===== config.mk =====
export PLATFORM = ihp-sg13g2
export DESIGN_NAME = register_read_stage
export DESIGN_NICKNAME = d
export VERILOG_FILES = /design/src/rtl/r_format_pkg.sv /design/src/rtl/regfile_2r1w.sv /design/src/rtl/register_read_stage.sv
export SDC_FILE = /design/constraint.sdc
export NUM_CORES = 2
export LEC_CHECK = 0
export CORE_UTILIZATION = 45
export CTS_CLUSTER_SIZE = 8
export DETAILED_ROUTE_END_ITERATION = 8
export DONT_BUFFER_PORTS = 1
export PLACE_DENSITY_LB_ADDON = 0.08
export SYNTH_ARGS = -nofsm -noshare
export SYNTH_HDL_FRONTEND = slang
export SYNTH_HIERARCHICAL = 1
export SYNTH_SLANG_ARGS = --single-unit
export TNS_END_PERCENT = 30

===== constraint.sdc =====
create_clock -name clk -period 1.5 [get_ports clk]
set_clock_uncertainty 0.2 [all_clocks]
set_input_delay 0 -clock clk [delete_from_list [all_inputs] [get_ports clk]]
set_output_delay 0 -clock clk [all_outputs]
set_load 0.02 [all_outputs]

===== src/rtl/r_format_pkg.sv =====
// -----------------------------------------------------------------------------
// r_format_pkg
// Shared constants for the R-format register read stage: instruction field
// bit positions, funct codes, ALU opcodes, the register address width and a
// decode helper that maps (op, funct) to an ALU opcode plus an illegal flag.
// -----------------------------------------------------------------------------
package r_format_pkg;

  // Register address width (log2 of the 32-entry register file).
  localparam int unsigned ADDR_W  = 5;
  localparam int unsigned INSTR_W = 32;

  // Instruction field bit positions.
  localparam int unsigned OP_MSB    = 31;
  localparam int unsigned OP_LSB    = 26;
  localparam int unsigned RS_MSB    = 25;
  localparam int unsigned RS_LSB    = 21;
  localparam int unsigned RT_MSB    = 20;
  localparam int unsigned RT_LSB    = 16;
  localparam int unsigned RD_MSB    = 15;
  localparam int unsigned RD_LSB    = 11;
  localparam int unsigned SHAMT_MSB = 10;
  localparam int unsigned SHAMT_LSB = 6;
  localparam int unsigned FUNCT_MSB = 5;
  localparam int unsigned FUNCT_LSB = 0;

  // Supported funct codes (op must be zero).
  localparam logic [5:0] FUNCT_ADD = 6'h20;
  localparam logic [5:0] FUNCT_SUB = 6'h22;
  localparam logic [5:0] FUNCT_AND = 6'h24;
  localparam logic [5:0] FUNCT_OR  = 6'h25;
  localparam logic [5:0] FUNCT_SLT = 6'h2A;

  localparam logic [5:0] OP_RTYPE  = 6'h00;

  // ALU opcodes presented downstream.
  localparam logic [2:0] ALU_AND = 3'b000;
  localparam logic [2:0] ALU_OR  = 3'b001;
  localparam logic [2:0] ALU_ADD = 3'b010;
  localparam logic [2:0] ALU_SUB = 3'b110;
  localparam logic [2:0] ALU_SLT = 3'b111;

  typedef struct packed {
    logic [2:0] alu_op;
    logic       illegal;
  } decode_t;

  // Unsupported encodings still produce a bundle; they fall back to ADD and
  // raise the illegal flag so the write-back stage can drop the result.
  function automatic decode_t decode_r(input logic [5:0] op, input logic [5:0] funct);
    decode_t res;
    res.alu_op  = ALU_ADD;
    res.illegal = 1'b1;
    if (op == OP_RTYPE) begin
      case (funct)
        FUNCT_ADD: begin res.alu_op = ALU_ADD; res.illegal = 1'b0; end
        FUNCT_SUB: begin res.alu_op = ALU_SUB; res.illegal = 1'b0; end
        FUNCT_AND: begin res.alu_op = ALU_AND; res.illegal = 1'b0; end
        FUNCT_OR:  begin res.alu_op = ALU_OR;  res.illegal = 1'b0; end
        FUNCT_SLT: begin res.alu_op = ALU_SLT; res.illegal = 1'b0; end
        default:   begin res.alu_op = ALU_ADD; res.illegal = 1'b1; end
      endcase
    end else begin
      res.alu_op  = ALU_ADD;
      res.illegal = 1'b1;
    end
    return res;
  endfunction

endpackage


===== src/rtl/regfile_2r1w.sv =====
// -----------------------------------------------------------------------------
// regfile_2r1w
// NREGS x DATA_W register file with two asynchronous read ports and one
// synchronous write port. Register 0 reads as zero and ignores writes.
//
// Configuration macro: REGFILE_BYPASS_EN
//   defined   - a read whose address matches an in-flight write (same cycle,
//               non-zero address) returns the write data.
//   undefined - such a read returns the value stored before the write.
//
// Ports:
//   clk        - clock, write on rising edge
//   rst_n      - asynchronous active-low reset, clears all storage
//   we_i       - write enable
//   waddr_i    - write address
//   wdata_i    - write data
//   raddr_a_i  - read port A address   rdata_a_o - read port A data
//   raddr_b_i  - read port B address   rdata_b_o - read port B data
// -----------------------------------------------------------------------------
module regfile_2r1w
  import r_format_pkg::*;
#(
  parameter int unsigned DATA_W = 32,
  parameter int unsigned NREGS  = 32
) (
  input  logic              clk,
  input  logic              rst_n,
  input  logic              we_i,
  input  logic [ADDR_W-1:0] waddr_i,
  input  logic [DATA_W-1:0] wdata_i,
  input  logic [ADDR_W-1:0] raddr_a_i,
  input  logic [ADDR_W-1:0] raddr_b_i,
  output logic [DATA_W-1:0] rdata_a_o,
  output logic [DATA_W-1:0] rdata_b_o
);

  logic [DATA_W-1:0] mem_q [NREGS];
  logic [DATA_W-1:0] rdata_a_s;
  logic [DATA_W-1:0] rdata_b_s;

  // Storage write port; address 0 is never written so it stays at its reset zero.
  always_ff @(posedge clk or negedge rst_n) begin
    if (!rst_n) begin
      for (int i = 0; i < int'(NREGS); i++) begin
        mem_q[i] <= '0;
      end
    end else if (we_i && (waddr_i != '0)) begin
      mem_q[waddr_i] <= wdata_i;
    end
  end

  // Read port A with zero-register forcing and optional write bypass.
  always_comb begin
    rdata_a_s = '0;
    if (raddr_a_i == '0) begin
      rdata_a_s = '0;
`ifdef REGFILE_BYPASS_EN
    end else if (we_i && (waddr_i == raddr_a_i)) begin
      rdata_a_s = wdata_i;
`endif
    end else begin
      rdata_a_s = mem_q[raddr_a_i];
    end
  end

  // Read port B with zero-register forcing and optional write bypass.
  always_comb begin
    rdata_b_s = '0;
    if (raddr_b_i == '0) begin
      rdata_b_s = '0;
`ifdef REGFILE_BYPASS_EN
    end else if (we_i && (waddr_i == raddr_b_i)) begin
      rdata_b_s = wdata_i;
`endif
    end else begin
      rdata_b_s = mem_q[raddr_b_i];
    end
  end

  assign rdata_a_o = rdata_a_s;
  assign rdata_b_o = rdata_b_s;

endmodule


===== src/rtl/register_read_stage.sv =====
// -----------------------------------------------------------------------------
// register_read_stage
// Decode and operand fetch for R-format instructions. An accepted instruction
// is split into fields, its rs/rt operands are read from the internal register
// file, and the bundle is presented from a single output register one cycle
// later. The register file's write port is driven by the write-back stage.
//
// Configuration macro: REGFILE_BYPASS_EN (see regfile_2r1w) selects whether a
// same-cycle write-back is forwarded into the operands being fetched.
//
// Ports:
//   clk, reset_input (async active-low)
//   in_valid / in_ready / instr           - instruction handshake
//   out_valid / out_ready                 - output bundle handshake
//   ALU_operation, illegal                - decode result
//   rs_address, rt_address, out_address   - rs, rt, rd fields
//   rs_data, rt_data                      - operand values sampled at accept
//   wb_enable, wb_address, wb_data        - register file write port
// -----------------------------------------------------------------------------
module register_read_stage
  import r_format_pkg::*;
#(
  parameter int unsigned DATA_W = 32,
  parameter int unsigned NREGS  = 32
) (
  input  logic               clk,
  input  logic               reset_input,
  input  logic               in_valid,
  output logic               in_ready,
  input  logic [INSTR_W-1:0] instr,
  output logic               out_valid,
  input  logic               out_ready,
  output logic [2:0]         ALU_operation,
  output logic [ADDR_W-1:0]  rs_address,
  output logic [ADDR_W-1:0]  rt_address,
  output logic [ADDR_W-1:0]  out_address,
  output logic [DATA_W-1:0]  rs_data,
  output logic [DATA_W-1:0]  rt_data,
  output logic               illegal,
  input  logic               wb_enable,
  input  logic [ADDR_W-1:0]  wb_address,
  input  logic [DATA_W-1:0]  wb_data
);

  // Field extraction.
  logic [5:0]        op_s;
  logic [5:0]        funct_s;
  logic [ADDR_W-1:0] rs_s;
  logic [ADDR_W-1:0] rt_s;
  logic [ADDR_W-1:0] rd_s;
  logic [4:0]        unused_shamt_s;

  assign op_s           = instr[OP_MSB:OP_LSB];
  assign rs_s           = instr[RS_MSB:RS_LSB];
  assign rt_s           = instr[RT_MSB:RT_LSB];
  assign rd_s           = instr[RD_MSB:RD_LSB];
  assign unused_shamt_s = instr[SHAMT_MSB:SHAMT_LSB];
  assign funct_s        = instr[FUNCT_MSB:FUNCT_LSB];

  logic [DATA_W-1:0] rs_rdata_s;
  logic [DATA_W-1:0] rt_rdata_s;
  decode_t           dec_s;
  logic              accept_s;

  // Output register state and its next-state values.
  logic              out_valid_q, out_valid_d;
  logic [2:0]        alu_op_q,    alu_op_d;
  logic              illegal_q,   illegal_d;
  logic [ADDR_W-1:0] rs_addr_q,   rs_addr_d;
  logic [ADDR_W-1:0] rt_addr_q,   rt_addr_d;
  logic [ADDR_W-1:0] rd_addr_q,   rd_addr_d;
  logic [DATA_W-1:0] rs_data_q,   rs_data_d;
  logic [DATA_W-1:0] rt_data_q,   rt_data_d;

  regfile_2r1w #(
    .DATA_W (DATA_W),
    .NREGS  (NREGS)
  ) u_regfile (
    .clk       (clk),
    .rst_n     (reset_input),
    .we_i      (wb_enable),
    .waddr_i   (wb_address),
    .wdata_i   (wb_data),
    .raddr_a_i (rs_s),
    .raddr_b_i (rt_s),
    .rdata_a_o (rs_rdata_s),
    .rdata_b_o (rt_rdata_s)
  );

  assign dec_s = decode_r(op_s, funct_s);

  // Single output register: room exists when empty or being drained this cycle.
  assign in_ready = !out_valid_q || out_ready;
  assign accept_s = in_valid && in_ready;

  // Next-state for the output bundle: capture on accept, clear valid on a bare pop.
  always_comb begin
    out_valid_d = out_valid_q;
    alu_op_d    = alu_op_q;
    illegal_d   = illegal_q;
    rs_addr_d   = rs_addr_q;
    rt_addr_d   = rt_addr_q;
    rd_addr_d   = rd_addr_q;
    rs_data_d   = rs_data_q;
    rt_data_d   = rt_data_q;
    if (accept_s) begin
      out_valid_d = 1'b1;
      alu_op_d    = dec_s.alu_op;
      illegal_d   = dec_s.illegal;
      rs_addr_d   = rs_s;
      rt_addr_d   = rt_s;
      rd_addr_d   = rd_s;
      rs_data_d   = rs_rdata_s;
      rt_data_d   = rt_rdata_s;
    end else if (out_valid_q && out_ready) begin
      out_valid_d = 1'b0;
    end else begin
      out_valid_d = out_valid_q;
    end
  end

  // Output bundle register.
  always_ff @(posedge clk or negedge reset_input) begin
    if (!reset_input) begin
      out_valid_q <= 1'b0;
      alu_op_q    <= 3'b000;
      illegal_q   <= 1'b0;
      rs_addr_q   <= '0;
      rt_addr_q   <= '0;
      rd_addr_q   <= '0;
      rs_data_q   <= '0;
      rt_data_q   <= '0;
    end else begin
      out_valid_q <= out_valid_d;
      alu_op_q    <= alu_op_d;
      illegal_q   <= illegal_d;
      rs_addr_q   <= rs_addr_d;
      rt_addr_q   <= rt_addr_d;
      rd_addr_q   <= rd_addr_d;
      rs_data_q   <= rs_data_d;
      rt_data_q   <= rt_data_d;
    end
  end

  assign out_valid     = out_valid_q;
  assign ALU_operation = alu_op_q;
  assign illegal       = illegal_q;
  assign rs_address    = rs_addr_q;
  assign rt_address    = rt_addr_q;
  assign out_address   = rd_addr_q;
  assign rs_data       = rs_data_q;
  assign rt_data       = rt_data_q;

endmodule


# [Yosys cells after proc, flatten, opt, wreduce, memory -nomap -nowiden]
# Cells that the tools add are included.
[op_classes] magnitude_cmp=4 eq_ne=5 muxes=15 bitwise_logic=3 n_reduce_logical=11
[op_table] operator="bitwise mux 1024 bit" n=1
[op_table] operator="binary-select mux 32 bit (select 5 bit)" n=2
[op_table] operator="two-way mux 32 bit" n=7
[op_table] operator="demux 32 bit (select 5 bit)" n=1
[op_table] operator="equality test 6 bit (second input constant)" n=5
[op_table] operator="case mux 4 bit (5 select lines)" n=1
[op_table] operator="greater-or-equal comparator 6 bit (second input constant)" n=3
[op_table] operator="inverter 5 -> 6 bit" n=3
[op_table] operator="zero test 5 bit" n=2
[op_table] operator="zero test 6 bit" n=1
[op_table] operator="less-than comparator 6 x 1 -> 1 bit (second input constant)" n=1
[op_table] operator="nonzero test 5 bit" n=1
[op_table] operator="logical AND 1 bit" n=4
[op_table] operator="two-way mux 4 bit" n=1
[op_table] operator="two-way mux 1 bit" n=2
[op_table] operator="nonzero test 2 bit" n=1
[op_table] operator="zero test 1 bit" n=1
[op_table] operator="logical OR 1 bit" n=1
[word_totals] regBits=1108 input_bits=74 out_inout_bits=85 word_cells=78

# [Depth between registers and ports, before layout]
[depth] word_depth=6 depth_mapped=10 ltp_nobuf=6

# [Hierarchy]
# Netlist, hierarchy kept.
[modules_own_cells] mod="regfile_2r1w" instances=1 cells_per_inst=4022 area_each_um2=100920.5 seq_area_each_um2=48596.9
[modules_own_cells] mod="register_read_stage" instances=1 cells_per_inst=195 area_each_um2=5933.0 seq_area_each_um2=4115.1

# [Worst setup path after synthesis]
# OpenSTA, ideal clock, no wires.
[synth_path] kind="in2reg" startpoint="input instr[18]" endpoint="register rt_data_q[27] (netlist: rt_data[27])" setup_time_ps=122 arrival_time_ps=950 t_required_ps=1178 setup_slack_ps=228 path_stages=7 n_path_buf=3 path_cell_list="buf_8 -> buf_8 -> buf_4 -> mux4_1 -> mux4_1 -> mux2_1 -> mux2_1"
[synth_via] elab_chain_len=5 word_cells_on_any_way=6 classes_between="mux (4); bitwise (1); reduce/logical (1)"
[synth_lines] element="from (decl)" line="register_read_stage.sv:30" source="input logic [INSTR_W-1:0] instr,"
[synth_lines] element="inverter 5 -> 6 bit (implied by the code)" line="regfile_2r1w.sv:76" source="rdata_b_s = mem_q[raddr_b_i];"
[synth_lines] element="binary-select mux 32 bit (select 5 bit)" line="regfile_2r1w.sv:76"
[synth_lines] element="two-way mux 32 bit (implied by the code) (2 in series)" line="regfile_2r1w.sv:76"
[synth_lines] element="two-way mux 32 bit (*)" line="regfile_2r1w.sv:69" source="if (raddr_b_i == '0) begin"
[synth_lines] element="named net rt_rdata_s[27]" line="register_read_stage.sv:61" source="logic [DATA_W-1:0] rt_rdata_s;"
[synth_lines] element="to (signal assigned)" line="register_read_stage.sv:141" source="rt_data_q <= rt_data_d;"
[synth_lines] element="to (decl)" line="register_read_stage.sv:73" source="logic [DATA_W-1:0] rt_data_q, rt_data_d;"
# The timed path passes the listed nets; every way through them passes the cells marked *. The select of a mux whose other input is x is not followed.
# A chain may end at the register's enable or synchronous reset.

# [Worst setup path in the final report]
[layout_path] startpoint="input instr[24]" endpoint="register rs_data_q[30] (netlist: rs_data[30])"
[layout_via] elab_chain_len=5 word_cells_on_any_way=6 classes_between="mux (4); bitwise (1); reduce/logical (1)"
[layout_lines] element="inverter 5 -> 6 bit (implied by the code)" line="regfile_2r1w.sv:62" source="rdata_a_s = mem_q[raddr_a_i];"
[layout_lines] element="binary-select mux 32 bit (select 5 bit)" line="regfile_2r1w.sv:62"
[layout_lines] element="two-way mux 32 bit (implied by the code) (2 in series)" line="regfile_2r1w.sv:62"
[layout_lines] element="two-way mux 32 bit (*)" line="regfile_2r1w.sv:55" source="if (raddr_a_i == '0) begin"
[layout_lines] element="named net rs_rdata_s[30]" line="register_read_stage.sv:60" source="logic [DATA_W-1:0] rs_rdata_s;"
[layout_lines] element="to (signal assigned)" line="register_read_stage.sv:140" source="rs_data_q <= rs_data_d;"
[layout_lines] element="to (decl)" line="register_read_stage.sv:72" source="logic [DATA_W-1:0] rs_data_q, rs_data_d;"
# Marks and branches as above.

==> results.md <==
- Run status: complete, but fails checks
- Failing checks: hold timing, fanout limit, setup timing
- Syn Area/Cell: 25.3 sq um
- Slowest cell delay on critical path: 0.39 ns
- DRT Metal2 WL: 135000 microns
- DRC viols: 0
- Max Root-Sink Buffers: 4
- Top_reg_cell synth: dfrbpq_1
- Initial core utilization: 45.4%
- Hold WC Path Type: primary input to flop
- Count leader, synth: mux2_1
- Die ar.: 273000 sq um
- Leak: 8320 nW
- Gpl congestion: 0.494
- Clock Pin Slew Worst Setup and Hold Paths: 0.02 ns
- Max-fanout violation count: 11
- Chip width: 522 microns
- Worst skew pair latency: 0.43 ns
- Worst setup SP type: primary input
- Post-synthesis cell area: 107000 sq um
- Worst EP arrival: 1.75 ns
- Cell breakdown of the critical path: dlygate4sd3_1 -> buf_1 -> buf_1 -> or2_1 -> a21oi_1 -> a221oi_1 -> o21ai_1 -> a221oi_1 -> mux2_1
- Area delta synth->final: 10.9%
- Crit Path Max Fanout: 8
- Synth unique cells: 33
- Routed WL: 275000 microns
- Gr ovfl total: 0
- Fillers: 12100
- CTS Sinks: 1076
- IO Count: 159
- Sequential element share of the synthesized area: 49.3%
- Placed Area: 106000 sq um
- Hold_ws: -0.162 ns
- Vias: 37300
- Synth top cells by count: mux2_1, dfrbpq_1, mux4_1
- Metal3 Usage GRT: 21.6%
- Worst EP required: 1.61 ns
- Critical Path End Type: flop
- Via density: 7.81
- Fin. Hold Viols: 42
- Overall routing resource usage: 12.0%
- Nets: 4846
- Share of post-route cells with drive strength above 1: 11.3%
- Row count: 128
- Initial antenna violation count: 5
- Max-slew headroom: 75.5%
- CTS Root Cell: buf_16
- Worst r2r src: u_regfile/mem_q[886]$_DFFE_PN0P_
- Metal2 Use GR: 26.7%
- Syn nets: 4291
- Vias in the first global route: 39000
- Antenna viol nets, final: 0
- Yosys reg bits: 1076
- First-pass GRT wire length: 362000 microns
- CP max-delay cell: dlygate4sd3_1
- DR WL Metal4: 4650 microns
- Avg WL per Cell: 57.6 microns
- Maxcap violations: 0
- HPWL after DPL: 167000 microns
- Number of CTS-inserted buffers: 184
- Post-synth top area share: 49.3%
- Number of warnings issued by yosys: 4
- Worst setup path startpoint: instr[24]
- Fmax: 0.608 GHz
- Slew Limit Fails: 0
- Yosys top cell by area: dfrbpq_1
- Antenna Cells: 0
- Pwr Density: 744 nW/um^2
- Final Cycle Share: 110%
- Input/output buffers: 0
- Die Span Y: 522 microns
- Number of H-tree levels: 5
- Tightest Pin Transition: 0.614 ns
- CTS tree: done
- Mapped Cells: 4217
- GRT busiest layer: Metal2
- Hold Path Origin: instr[22]
- Grt Metal4 use: 0.0861%
- Design Area, Final: 118000 sq um
- Metal3 wire length: 136000 microns
- Final setup vio count: 22
- Core box area: 235000 sq um
- Max VDD drop: 10.6 mV
- Final setup margin: -0.145 ns
- Final TNS setup: -1.30 ns
- Unrepaired setup endpoints after global routing: yes
- 1st-iter DRT viols: 1922
- Final min period: 1.64 ns
- N_taps: 0
- Worst setup path class: primary input to flop
- Final cell utilization of the core: 50.3%
- DR pass1 iterations: 4
- Synth top area cells: dfrbpq_1, mux2_1, mux4_1
- Largest net degree at the start of global routing: 372
==> cells in the final DEF (no fill, tap or decap), types with 9 or more instances in the layout <==
cell / synthesis / final
nand2b_1: 41 / 41
buf_2: 89 / 99
dlygate4sd3_1: 0 / 105
a22oi_1: 148 / 148
dfrbpq_1: 1076 / 1075
buf_8: 158 / 106
buf_4: 111 / 71
mux2_2: 0 / 9
a221oi_1: 74 / 74
nor2_2: 17 / 18
nand2_1: 199 / 182
nor2b_1: 90 / 90
or3_1: 14 / 14
mux4_1: 381 / 381
mux2_1: 1270 / 1261
o21ai_1: 110 / 110
a21oi_1: 103 / 103
nand2_2: 4 / 21
nor3_1: 18 / 18
nor2_1: 50 / 49
inv_1: 32 / 32
nand3_1: 59 / 59
buf_1: 144 / 480
buf_16: 4 / 204
==> cell families after synthesis <==
kind of cell    share of synthesized area [%]
mux                                      35.2
simple gates                             4.11
flops                                    49.3
compound gates                           4.33
buf+inv                                  7.08
==> worst paths after layout <==
path	to	slack, ns	cells after the start
max	rs_data[30]$_DFFE_PN0P_	-0.14	9
min	rs_data[27]$_DFFE_PN0P_	-0.16	4
max reg2reg	rs_data[22]$_DFFE_PN0P_	0.01	7
min reg2reg	u_regfile/mem_q[760]$_DFFE_PN0P_	0.11	2
max in group asynchronous	rt_data[5]$_DFFE_PN0P_	0	7
min in group asynchronous	u_regfile/mem_q[900]$_DFFE_PN0P_	0.12	4
==> worst max-delay path: cells and delay by family <==
kind	cells	cell delay [ns]
AOI/OAI and AO/OA	4	0.48
buffers and inverters	3	1.00
muxes	1	0.14
and+or+nand+nor	1	0.13
==> registers in the layout (all words and copies together), names as in the netlist <==
name and cells:
rt_address 5, out_valid 1, u_regfile/mem_q 992, out_address 5, rt_data 32, rs_data 32, illegal 1, rs_address 5
ALU_operation 3
==> power by group <==
part / switching (mW) / internal [mW] / total (mW)
registers: 3.13 / 46.3 / 49.4
clock network: 9.44 / 18.5 / 28.0
logic: 3.99 / 6.78 / 10.8
total: 16.6 / 71.6 / 88.2
==> routing by layer <==
layer   vias up  part of all wire, %
Metal5        -                0.045
Metal4       16                  1.7
Metal3      616                   49
Metal2    18500                   49
Metal1    18200                    -
==> area by class of cell <==
| type | instances | area (sq um) | share of cell area [%] |
|---|---|---|---|
| Sequential cell | 1076 | 52700 | 44.5 |
| Multi-Input combinational cell | 2601 | 46700 | 39.4 |
| Timing Repair Buffer | 875 | 10200 | 8.64 |
| Clock buffer | 191 | 8660 | 7.31 |
| Inverter | 34 | 196 | 0.165 |
| Clock inverter | 1 | 10.9 | 0.00919 |
==> through the flow <==
stage | setup WS, ns | power [mW] | instances | hold WS (ns)
floorplan | 0.228 | 56.8 | 4217 | -0.103
global placement | -0.852 | 59.5 | 4304 | -0.0979
detailed placement | -1.00 | 59.6 | 4304 | -0.0973
CTS | -0.274 | 87.9 | 4584 | -0.561
global route | -0.407 | 90.8 | 4778 | -0.0408
finish | -0.145 | 88.2 | 4778 | -0.162
==> what timing repair did <==
item / CTS / global route
gates resized for setup: 27 / 35
endpoints found under the hold margin: 1089 / 49
setup endpoints to repair: 44 / 81
setup buffers: 2 / 6
hold buffers: 87 / 21
gates cloned: 0 / 6
pin swaps: 30 / 27
(Power assumes the default switching activity.)
